### src/rtl/dmem_ctrl.sv
// Data-memory controller: loads the input image into the external RAM, kicks the processor,
// slaves the RAM to processor loads/stores, then streams the result region back to the host.
module dmem_ctrl #(
    parameter int unsigned ADDR_W    = 19,
    parameter int unsigned IN_BYTES  = 65536,
    parameter int unsigned OUT_BASE  = 65536,
    parameter int unsigned OUT_BYTES = 16384
) (
    input  logic              i_clk,
    input  logic              i_rstn,
    input  logic              i_cmd_go,
    input  logic [7:0]        i_in_data,
    input  logic              i_in_valid,
    output logic              o_in_ready,
    output logic [7:0]        o_out_data,
    output logic              o_out_valid,
    input  logic              i_out_ready,
    input  logic [ADDR_W-1:0] i_proc_addr,
    input  logic [7:0]        i_proc_wdata,
    input  logic [1:0]        i_proc_mem,
    input  logic              i_proc_status,
    output logic              o_proc_start,
    output logic [7:0]        o_proc_rdata,
    output logic [ADDR_W-1:0] o_ram_addr,
    output logic              o_ram_we,
    output logic [7:0]        o_ram_wdata,
    input  logic [7:0]        i_ram_rdata,
    output logic              o_busy
);

    localparam logic [ADDR_W-1:0] LastIn  = ADDR_W'(IN_BYTES - 1);
    localparam logic [ADDR_W-1:0] LastOut = ADDR_W'(OUT_BYTES - 1);
    localparam logic [ADDR_W-1:0] NumOut  = ADDR_W'(OUT_BYTES);
    localparam logic [ADDR_W-1:0] OutBase = ADDR_W'(OUT_BASE);

    typedef enum logic [2:0] {
        StIdle, StLoad, StStart, StRun, StUnload, StDone
    } state_e;

    state_e            r_state;
    state_e            w_state_d;
    logic [ADDR_W-1:0] r_load_cnt;
    logic [ADDR_W-1:0] r_unl_cnt;
    logic [ADDR_W-1:0] r_out_cnt;
    logic              r_rd_pend;
    logic [7:0]        r_proc_rdata;
    logic              r_unl_pend;
    logic              r_out_valid;
    logic [7:0]        r_out_data;
    logic              w_load_hs;
    logic              w_issue;
    logic              w_out_hs;

    // A read issued last cycle presents RAM data directly; the register holds it across stalls.
    assign o_out_valid  = r_out_valid | r_unl_pend;
    assign o_out_data   = r_unl_pend ? i_ram_rdata : r_out_data;
    assign o_proc_rdata = r_rd_pend ? i_ram_rdata : r_proc_rdata;
    assign w_out_hs     = o_out_valid & i_out_ready;
    assign o_busy       = (r_state != StIdle);

    always_comb begin
        w_state_d    = r_state;
        o_in_ready   = 1'b0;
        o_proc_start = 1'b0;
        o_ram_addr   = '0;
        o_ram_we     = 1'b0;
        o_ram_wdata  = '0;
        w_load_hs    = 1'b0;
        w_issue      = 1'b0;
        unique case (r_state)
            StIdle: begin
                if (i_cmd_go) w_state_d = StLoad;
            end
            StLoad: begin
                o_in_ready = 1'b1;
                if (i_in_valid) begin
                    w_load_hs   = 1'b1;
                    o_ram_we    = 1'b1;
                    o_ram_addr  = r_load_cnt;
                    o_ram_wdata = i_in_data;
                    if (r_load_cnt == LastIn) w_state_d = StStart;
                end
            end
            StStart: begin
                o_proc_start = 1'b1;
                w_state_d    = StRun;
            end
            StRun: begin
                o_ram_addr = i_proc_addr;
                if (i_proc_mem == 2'b10) begin
                    o_ram_we    = 1'b1;
                    o_ram_wdata = i_proc_wdata;
                end
                if (i_proc_status) w_state_d = StUnload;
            end
            StUnload: begin
                o_ram_addr = OutBase + r_unl_cnt;
                // Issue only when the output slot will be free as the data arrives.
                w_issue = (r_unl_cnt != NumOut) && (!o_out_valid || i_out_ready);
                if (w_out_hs && (r_out_cnt == LastOut)) w_state_d = StDone;
            end
            StDone: begin
                w_state_d = StIdle;
            end
            default: begin
                w_state_d = StIdle;
            end
        endcase
    end

    always_ff @(posedge i_clk) begin
        if (!i_rstn) begin
            r_state      <= StIdle;
            r_load_cnt   <= '0;
            r_unl_cnt    <= '0;
            r_out_cnt    <= '0;
            r_rd_pend    <= 1'b0;
            r_proc_rdata <= '0;
            r_unl_pend   <= 1'b0;
            r_out_valid  <= 1'b0;
            r_out_data   <= '0;
        end else begin
            r_state <= w_state_d;
            if (r_state == StIdle && i_cmd_go) begin
                r_load_cnt <= '0;
                r_unl_cnt  <= '0;
                r_out_cnt  <= '0;
            end
            if (w_load_hs) r_load_cnt <= r_load_cnt + 1'b1;
            r_rd_pend <= (r_state == StRun) && (i_proc_mem == 2'b01) && !i_proc_status;
            if (r_rd_pend) r_proc_rdata <= i_ram_rdata;
            r_unl_pend <= w_issue;
            if (w_issue) r_unl_cnt <= r_unl_cnt + 1'b1;
            if (w_out_hs) r_out_cnt <= r_out_cnt + 1'b1;
            if (r_unl_pend && !i_out_ready) begin
                r_out_data  <= i_ram_rdata;
                r_out_valid <= 1'b1;
            end else if (w_out_hs) begin
                r_out_valid <= 1'b0;
            end
        end
    end

`ifndef SYNTHESIS
    always_ff @(posedge i_clk) begin
        assert (64'(OUT_BASE) + 64'(OUT_BYTES) <= (64'd1 << ADDR_W))
            else $error("result region exceeds the address space");
    end
`endif

endmodule

### config.mk
export PLATFORM = ihp-sg13g2
export DESIGN_NAME = dmem_ctrl
export DESIGN_NICKNAME = d
export VERILOG_FILES = /design/src/rtl/dmem_ctrl.sv
export SDC_FILE = /design/constraint.sdc
export NUM_CORES = 1
export LEC_CHECK = 0
export BUFFER_PORTS_ARGS = -buffer_cell sg13g2_buf_1
export CAP_MARGIN = 30
export CORE_UTILIZATION = 52
export DETAILED_ROUTE_END_ITERATION = 8
export GPL_TIMING_DRIVEN = 0
export PLACE_DENSITY = 0.79
export SYNTH_ARGS = -nofsm -noshare
export SYNTH_HDL_FRONTEND = slang
export SYNTH_SLANG_ARGS = --single-unit
### constraint.sdc
create_clock -name i_clk -period 1.7 [get_ports i_clk]
set_clock_uncertainty 0.05 [all_clocks]
set_input_delay 0.34 -clock i_clk [delete_from_list [all_inputs] [get_ports i_clk]]
set_output_delay 0.34 -clock i_clk [all_outputs]
set_load 0.1 [all_outputs]
==> reports/results.ini, run 1 <==
[synth]
synthFlopType=dfrbpq_1
synth_area_leader_cell=dfrbpq_1
avgSynthCellArea_um2=14.70
ys_seq_elements=79
synth_cell_types=32
synth_most_common_cell=dfrbpq_1
synthTopCellsByCount=79 x dfrbpq_1, 56 x a21oi_1, 55 x o21ai_1, 44 x buf_1, 41 x inv_1
ys_top_cells_by_area=dfrbpq_1 43%, a21oi_1 5.6%, o21ai_1 5.5%, mux2_1 5.2%, a22oi_1 3.6%
netlist_area_mm2=0.008996
synth_top_area_share_pct=43.03
synth_warnings=1
synth_cells=612
yosysSeqAreaShare_pct=43.03

[timing]
timing.fmax_mhz=523.4
grt_setup_unrepaired=yes
min_period_over_period_pct=112.4
timing_hold_violations_final=0
setup_ws_ns=-0.2105
setup_violations=28
fin_crit_ns=1.910
maxSlewViolCount=0
drv_fanout=1
tightest_slew_ns=0.4302
max_slew_margin_pct=82.84

[pwr]
power.density_mw_per_mm2=332.0
swShare_pct=17.19
max-vdd-ir-drop_v=0.003684
power.internal_uw=3359
comb_power_share_pct=8.2
clockPowerShare_pct=29.7
seq_power_share_pct=62.1
p_leak_uw=0.3863
p_sw_uw=697.2

[global_routing]
grtUsagemetal3_pct=16.43
grt_pass1_wl_um=37140
grt_pass1_vias=5330
grt_start_max_net_pins=17
globalRoutemetal4Util_pct=1.080
antenna_found_initial=0
grtUsageTotal_pct=11.62
busiest_layer=Metal2
grt_remaining_overflow=0
use_metal2_pct=30.87

[clocking]
ctsHoldBuffers=0
ctsRootBufferMaster=buf_4
cts.clk_slew.worst_paths_ns=0.03
clock-sinks=79
clock_latency_ns=0.33
cts_made_buffers=17
cts_buffer_depth=2
htree_levels=4
tritoncts=built

[detailed_routing]
via_count=5494
dr.pass1.iters=5
first_iter_violations=477
wire_per_inst_um=27.19
drc=0
via_per_inst=6.300
ant_nets=0
routed_wl_um=23710

[die]
die_x_um=166.5
ios=99
core_mm2=0.01684
die_y_um=166.5
die-area_mm2=0.02773
initial_core_util_pct=53.42
taps=0
rows=34

[cells_and_area]
finish.net_count=924
diodes=0
fin_util_pct=72.54
final_area_mm2=0.01222
synthToLayoutAreaGrowth_pct=35.80
fin_cells=872
drive_gt1_share_pct=15.48

[worst_setup_path]
arrival_ns=1.52
endpoint_kind=output pin
slowest_stage=dfrbpq_2
cpLargestDelayFamily=buffers and inverters
crit_chain=buf_1 > nand2b_1 > nor3_2 > buf_2 > buf_8 > buf_2 > and2_1 > nand2b_2 > buf_8
slowest_delay_ns=0.22
worst-path-buf-inv=5
setup.worst_path.class=reg -> out
crit_fanout=4
start_kind=flop
required_ns=1.31

[placement]
port_buffers=97
gp_congestion=0.5953
numPlacedInstances=819
post-place-ws_ns=-0.8059
dpl_cell_area_mm2=0.01057
hpwl_um=16600

[job]
maxCapViolCount=0

[outcome]
status=complete, but fails checks
violations=max-fanout violations, negative setup slack

[hold_path]
hp-class=in -> reg

layer usage:
| layer | wire length (um) | vias to the layer above |
|---|---|---|
| Metal4 | 2074 | 0 |
| Metal1 | - | 2657 |
| Metal5 | 0 | - |
| Metal3 | 9739 | 321 |
| Metal2 | 11900 | 2516 |
metrics by stage:
stage / hold WS, ns / total power, uW / TNS (ns)
2_1_floorplan: 0.2098 / 2689 / -2.364
5_1_grt: 0.1450 / 4171 / -6.751
4_1_cts: 0.1087 / 4049 / -6.544
3_5_place_dp: 0.2430 / 2774 / -15.52
6_report: 0.1623 / 4056 / -4.176
3_3_place_gp: 0.2306 / 2756 / -5.548
power by group through the flow:
stage          clock [uW]  combinational [uW]  sequential, uW
2_1_floorplan           0                 145            2540
3_3_place_gp            0                 211            2540
3_5_place_dp            0                 230            2540
4_1_cts              1220                 311            2520
5_1_grt              1300                 356            2520
6_report             1210                 331            2520
state kept, by name (all words and copies together), names as in the netlist:
| register | flops |
|---|---|
| r_unl_pend | 1 |
| r_unl_cnt | 19 |
| r_out_data | 8 |
| r_load_cnt | 19 |
| r_rd_pend | 1 |
| r_out_cnt | 19 |
| r_state | 3 |
| r_out_valid | 1 |
| r_proc_rdata | 8 |
cells in the final DEF, fill, tap and decap left out, types with 30 or more instances in the layout:
| cell type | n |
|---|---|
| buf_1 | 133 |
| tiehi | 79 |
| dfrbpq_1 | 77 |
| buf_8 | 59 |
| o21ai_1 | 55 |
| a21oi_1 | 52 |
| inv_1 | 39 |
| buf_2 | 35 |
| nor2_1 | 35 |
| nand2_1 | 32 |
| nand3_1 | 32 |
| a22oi_1 | 30 |
repair_timing:
item,4_1_cts,5_1_grt
resized for setup,174,27
cloned,0,0
setup endpoints to repair,49,53
setup buffers,95,14
pin swaps,38,12
tightest hold or removal path: cells and delay by family:
family,cells,cell delay (ns)
buffers and inverters,1,0.07
AOI/OAI and AO/OA,1,0.05
and+or+nand+nor,1,0.04
layout make-up:
class	instances	area [um^2]
buffer	48	537.1
clock buffer	17	391.9
clock inverter	1	5.443
fill	736	4625
inverter	41	228.6
multi-input combinational	434	4516
sequential	79	3874
tie	79	573.4
timing repair buffer	173	2090
cells by family after synthesis:
kind of cell,after synthesis,share of synthesized area (%)
and+or+nand+nor,254,27.09
AOI/OAI and AO/OA,146,15.60
buffers and inverters,98,7.665
DFF,79,43.03
muxes,26,5.245
xor gates and xnor gates,8,1.291
other,1,0.08069
path summary, 6_finish.rpt:
check / slack (ns) / depth (start not counted) / endpoint / startpoint
max: -0.21 / 9 / o_ram_addr[9] / r_state[0]$_SDFFE_PN0P_
min: 0.16 / 3 / r_out_data[2]$_SDFFE_PN0P_ / i_ram_rdata[2]
max reg2reg: 0.12 / 14 / r_load_cnt[12]$_SDFFE_PN0P_ / r_state[0]$_SDFFE_PN0P_
min reg2reg: 0.26 / 2 / r_out_data[3]$_SDFFE_PN0P_ / r_out_data[3]$_SDFFE_PN0P_
Note: power is estimated with default switching activity, not from simulation.
==> run 2: changes to the inputs <==
--- a/config.mk
+++ b/config.mk
@@ -5,12 +5,15 @@
 export SDC_FILE = /design/constraint.sdc
 export NUM_CORES = 1
 export LEC_CHECK = 0
+export ABC_AREA = 1
 export BUFFER_PORTS_ARGS = -buffer_cell sg13g2_buf_1
 export CAP_MARGIN = 30
-export CORE_UTILIZATION = 52
+export CELL_PAD_IN_SITES_DETAIL_PLACEMENT = 0
+export CELL_PAD_IN_SITES_GLOBAL_PLACEMENT = 1
+export CORE_UTILIZATION = 43
 export DETAILED_ROUTE_END_ITERATION = 8
 export GPL_TIMING_DRIVEN = 0
-export PLACE_DENSITY = 0.79
+export PLACE_DENSITY = 0.85
 export SYNTH_ARGS = -nofsm -noshare
 export SYNTH_HDL_FRONTEND = slang
 export SYNTH_SLANG_ARGS = --single-unit
==> run 2 against run 1 <==
- the flow still finishes with violations (max-fanout violations, negative setup slack)
- utilization fell by 6.9 points
- clock power rose by 9.9%
- hold slack worse by 0.053 ns
- combinational power rose to 7.5 times the previous value
- critical path type unchanged
==> reports/results.ini, run 2 <==
[outcome]
status=complete, but fails checks
violations=max-fanout violations, negative setup slack

[worst_setup_path]
endpoint_kind=output pin
cpLargestDelayFamily=buffers and inverters
required_ns=1.31
worst-path-buf-inv=6
start_kind=flop
crit_path_frequent_cell=buf_8
crit_fanout=3
rr_worst_depth=12
slowest_stage=dfrbpq_2
r2r_end=r_state[1]$_SDFFE_PN0P_
setup.worst_path.class=reg -> out
arrival_ns=1.40
crit_chain=buf_8 > nor3_2 > buf_2 > buf_8 > buf_16 > buf_1 > a22oi_1 > o21ai_1 > buf_8
slowest_delay_ns=0.21
rr_startpoint=r_load_cnt[0]$_SDFFE_PN0P_
rrSetupSlack_ns=-0.07

[die]
die-area_mm2=0.03015
rows=36
taps=0
ios=99
die_y_um=173.7
core_mm2=0.01881
initial_core_util_pct=43.94
die_x_um=173.7

[timing]
timing.fmax_mhz=559.0
drv_fanout=1
tightest_slew_ns=0.4299
min_period_over_period_pct=105.2
grt_setup_unrepaired=yes
timing_hold_violations_final=0
max_slew_margin_pct=82.86
setup_ws_ns=-0.08900
maxSlewViolCount=0
setup_violations=31
fin_crit_ns=1.789

[global_routing]
grtUsageTotal_pct=9.554
grt_remaining_overflow=0
grt_start_max_net_pins=17
antenna_found_initial=0
grt_pass1_vias=5028
grt_pass1_wl_um=33340

[hold_path]
hp-class=in -> reg
worstHoldPathCells=2
whs_endpoint=r_rd_pend$_SDFF_PN0_
holdCritStartpoint=i_proc_mem[1]

[clocking]
htree_levels=4
clock-sinks=79
clock_latency_ns=0.34
cts_made_buffers=17
tritoncts=built
cts_buffer_depth=2
ctsHoldBuffers=0
cts.clk_slew.worst_paths_ns=0.03
ctsRootBufferMaster=buf_4

[cells_and_area]
final_common_cell=buf_1
mostFrequentLayoutCells=205 x buf_1, 83 x nand2_1, 79 x tiehi
fin_cells=959
fin_util_pct=65.66
finish.net_count=997
drive_gt1_share_pct=19.50
reg_top3=r_load_cnt x19, r_out_cnt x19, r_unl_cnt x19
synthToLayoutAreaGrowth_pct=49.43
diodes=0

[detailed_routing]
first_iter_violations=277
ant_nets=0
via_per_inst=5.501
wire_per_inst_um=22.72
routed_wl_um=21790
via_count=5275
dr.pass1.iters=4
drc=0

[synth]
ys_top_cells_by_area=dfrbpq_1 47%, nand2_1 9.2%, o21ai_1 6.0%, nor2_1 5.4%, inv_1 5.4%
netlist_area_mm2=0.008266
synth_most_common_cell=nand2_1
avgSynthCellArea_um2=13.75
synth_cell_types=29
yosysSeqAreaShare_pct=46.82
synth_top_area_share_pct=46.82
synthTopCellsByCount=105 x nand2_1, 82 x inv_1, 79 x dfrbpq_1, 62 x nor2_1, 55 x o21ai_1
ys_seq_elements=79
synth_area_leader_cell=dfrbpq_1
synthFlopType=dfrbpq_1
synth_cells=601
synth_warnings=1

[placement]
gp_congestion=0.5120
hpwl_um=15240
post-place-ws_ns=-0.4479
port_buffers=97
numPlacedInstances=805

[pwr]
max-vdd-ir-drop_v=0.01331
p_sw_uw=2121
p_leak_uw=0.4835
seq_power_share_pct=41.2
clockPowerShare_pct=20.5
comb_power_share_pct=38.3
power.density_mw_per_mm2=524.7
power.internal_uw=4360
total_power_uw=6482
swShare_pct=32.72

[job]
maxCapViolCount=0

run 2: cell types whose count changed after synthesis, sizes merged, moves of 16 or more:
| cell | before | now |
|---|---|---|
| nand2 | 37 | 107 |
| nor2 | 37 | 68 |
| nand4 | 24 | 6 |
| inv | 41 | 84 |
| buf | 57 | 28 |
| and2 | 32 | 2 |
| a221oi | 4 | 20 |
| mux2 | 26 | 0 |
run 2: stage by stage:
step / hold slack, ns / setup TNS, ns / area, um^2
after floorplan: 0.2108 / -13.62 / 8912
after global placement: 0.2296 / -7.921 / 9616
after detailed placement: 0.2347 / -12.93 / 9827
after CTS: 0.07247 / -0.5007 / 12090
after global routing: 0.09116 / -5.427 / 12350
final: 0.1090 / -1.255 / 12350
run 2: what timing repair did:
| action | in CTS | in global routing |
|---|---|---|
| gates resized for setup | 188 | 50 |
| gates cloned | 0 | 0 |
| setup buffers | 114 | 32 |
| pin swaps | 39 | 40 |
| endpoints found under the setup margin | 76 | 96 |
run 2: routing by layer:
layer   routed length, um  GRT usage (%)
Metal2              12120          25.95
Metal3               8521          13.41
Metal4               1145         0.4181
Metal5                  0              0
run 2: final cells by class:
class | count | area [um^2]
clock buffer | 31 | 493.5
buffer | 26 | 321.1
inverter | 84 | 497.1
timing repair buffer | 250 | 2662
tie | 79 | 573.4
sequential | 79 | 3888
fill | 976 | 6459
multi-input combinational | 409 | 3912
clock inverter | 1 | 5.443
run 2: worst max-delay path by stage:
stage                     slack, ns  cells after the start                     endpoint                       start
after global routing          -0.20                     13  r_load_cnt[18]$_SDFFE_PN0P_  r_load_cnt[0]$_SDFFE_PN0P_
after global placement        -0.28                     13   r_unl_cnt[16]$_SDFFE_PN0P_   r_unl_cnt[0]$_SDFFE_PN0P_
after detailed placement      -0.45                      9               o_ram_addr[11]     r_state[2]$_SDFFE_PN0P_
after floorplan               -0.61                      6               o_ram_addr[10]     r_state[0]$_SDFFE_PN0P_
final                         -0.09                      9               o_ram_addr[14]     r_state[0]$_SDFFE_PN0P_
after CTS                     -0.06                      8               o_ram_addr[11]     r_state[0]$_SDFFE_PN0P_
run 2: power by group through the flow:
stage               Sequential, uW  Clock, uW  Combinational, uW
floorplan                     2680          0               1320
global placement              2690          0               1640
detailed placement            2690          0               1740
CTS                           2670       1350               2290
global route                  2680       1430               2620
finish                        2670       1330               2480
run 2: cell families after synthesis:
group                     synth area share (%)
and+or+nand+nor                          25.55
AOI/OAI and AO/OA                        18.47
DFF                                      46.82
other                                  0.08781
buffers and inverters                    8.715
xor gates and xnor gates                0.3512
==> run 3: changes to the inputs <==
--- a/config.mk
+++ b/config.mk
@@ -14,6 +14,7 @@
 export DETAILED_ROUTE_END_ITERATION = 8
 export GPL_TIMING_DRIVEN = 0
 export PLACE_DENSITY = 0.85
+export SKIP_LAST_GASP = 1
 export SYNTH_ARGS = -nofsm -noshare
 export SYNTH_HDL_FRONTEND = slang
 export SYNTH_SLANG_ARGS = --single-unit
==> run 3 against run 2 <==
- the flow still finishes with violations (max-fanout violations, negative setup slack)
- cell count is the same
- setup slack lost 0.0030 ns
- utilization is essentially flat
- sequential power is essentially flat
- power is essentially flat
- critical endpoint is now r_state[0]$_SDFFE_PN0P_
- largest cell class unchanged
==> reports/results.ini, run 3 (synthesized netlist as in run 2, its figures left out) <==
[worst_setup_path]
required_ns=1.87
crit_fanout=4
start_kind=flop
endpoint=r_state[0]$_SDFFE_PN0P_
r2r_end=r_state[0]$_SDFFE_PN0P_
crit_start=r_load_cnt[0]$_SDFFE_PN0P_
setup.worst_path.class=reg -> reg
endpoint_kind=flop
arrival_ns=1.96
rr_startpoint=r_load_cnt[0]$_SDFFE_PN0P_
rrSetupSlack_ns=-0.09
rr_worst_depth=13

[cells_and_area]
drive_gt1_share_pct=19.29
reg_top3=r_load_cnt x19, r_out_cnt x19, r_unl_cnt x19
fin_util_pct=65.63
final_common_cell=buf_1
mostFrequentLayoutCells=206 x buf_1, 84 x nand2_1, 79 x tiehi
diodes=0
synthToLayoutAreaGrowth_pct=49.36
finish.net_count=997
fin_cells=959

[clocking]
cts.clk_slew.worst_paths_ns=0.04
cts_made_buffers=17
htree_levels=4
cts_buffer_depth=2
ctsRootBufferMaster=buf_4
clock_latency_ns=0.34
tritoncts=built
clock-sinks=79

[timing]
fin_crit_ns=1.792
timing.fmax_mhz=558.0
max_slew_margin_pct=82.85
grt_setup_unrepaired=yes
whs_ns=0.1137
tns_ns=-1.205
tightest_slew_ns=0.4301
min_period_over_period_pct=105.4
drv_fanout=1
timing_hold_violations_final=0
maxSlewViolCount=0
setup_ws_ns=-0.09200
setup_violations=30

[detailed_routing]
routed_wl_um=21770
via_count=5276
first_iter_violations=292
dr.pass1.iters=4
via_per_inst=5.502
ant_nets=0
wire_per_inst_um=22.70
drc=0

[pwr]
total_power_uw=6481
power.density_mw_per_mm2=524.9
p_leak_uw=0.4842
max-vdd-ir-drop_v=0.01242

[die]
die_x_um=173.7
die_y_um=173.7
ios=99
die-area_mm2=0.03015
taps=0
initial_core_util_pct=43.94
rows=36
core_mm2=0.01881

[hold_path]
hp-class=in -> reg

[job]
maxCapViolCount=0

[global_routing]
grt_start_max_net_pins=17
grtUsageTotal_pct=9.554
antenna_found_initial=0
grt_pass1_wl_um=33340
grt_remaining_overflow=0
grt_pass1_vias=5035

[placement]
port_buffers=97
gp_congestion=0.5120
hpwl_um=15240
numPlacedInstances=805

[outcome]
violations=max-fanout violations, negative setup slack
status=complete, but fails checks

run 3: cell count changes in the layout (fill, tap and decap cells not counted):
cell	before	now
buf_1	205	206
buf_2	31	30
nand2_1	83	84
nand2_2	24	23
run 3: through the flow:
| stage | instance area (um^2) | setup WS [ns] |
|---|---|---|
| 3_5_place_dp | 9827 | -0.4479 |
| 6_report | 12350 | -0.09200 |
| 2_1_floorplan | 8912 | -0.6108 |
| 3_3_place_gp | 9616 | -0.2842 |
| 5_1_grt | 12350 | -0.2048 |
| 4_1_cts | 12080 | -0.06071 |
run 3: layout make-up:
cell class                      instances  area (um^2)
Clock buffer                           31        493.5
Inverter                               84        497.1
Clock inverter                          1        5.443
Tie cell                               79        573.4
Timing Repair Buffer                  250         2660
Sequential cell                        79         3888
Multi-Input combinational cell        409         3908
Fill cell                             975         6465
Buffer                                 26        321.1
run 3: timing repair:
item	in CTS	in global routing
resized for setup	187	49
hold buffers	0	0
setup endpoints to repair	76	96
setup buffers	114	32
pin swaps	39	40
gates cloned	0	0
run 3: layer usage:
metal	wire, um	track usage (%)
Metal2	12210	25.85
Metal3	8482	13.42
Metal4	1078	0.5077
Metal5	0	0
run 3: worst min path at each step:
stage,cells after the start,end,from
after floorplan,1,r_out_cnt[11]$_SDFFE_PN0P_,r_out_cnt[11]$_SDFFE_PN0P_
after global placement,1,r_out_cnt[11]$_SDFFE_PN0P_,r_out_cnt[11]$_SDFFE_PN0P_
after detailed placement,2,r_out_data[0]$_SDFFE_PN0P_,r_out_data[0]$_SDFFE_PN0P_
after CTS,2,r_rd_pend$_SDFF_PN0_,i_proc_mem[1]
after global routing,2,r_rd_pend$_SDFF_PN0_,i_proc_mem[1]
final,2,r_rd_pend$_SDFF_PN0_,i_proc_mem[1]
run 3: worst max-delay path: stages, from the launching register on:
cell      delay [ns]
dfrbpq_2        0.20
nand2_2         0.06
nor3_2          0.11
nand4_1         0.19
nor3_2          0.14
nand4_1         0.14
buf_2           0.12
nor3_2          0.12
nand4_1         0.20
nand2_2         0.08
buf_1           0.08
nand3_1         0.09
nand2_1         0.06
nor2b_1         0.03
run 3: power by group:
group | switching (uW) | total, uW | internal [uW]
Clock | 524 | 1330 | 803
Combinational | 1550 | 2480 | 927
Sequential | 42.9 | 2670 | 2630
Total | 2120 | 6480 | 4360
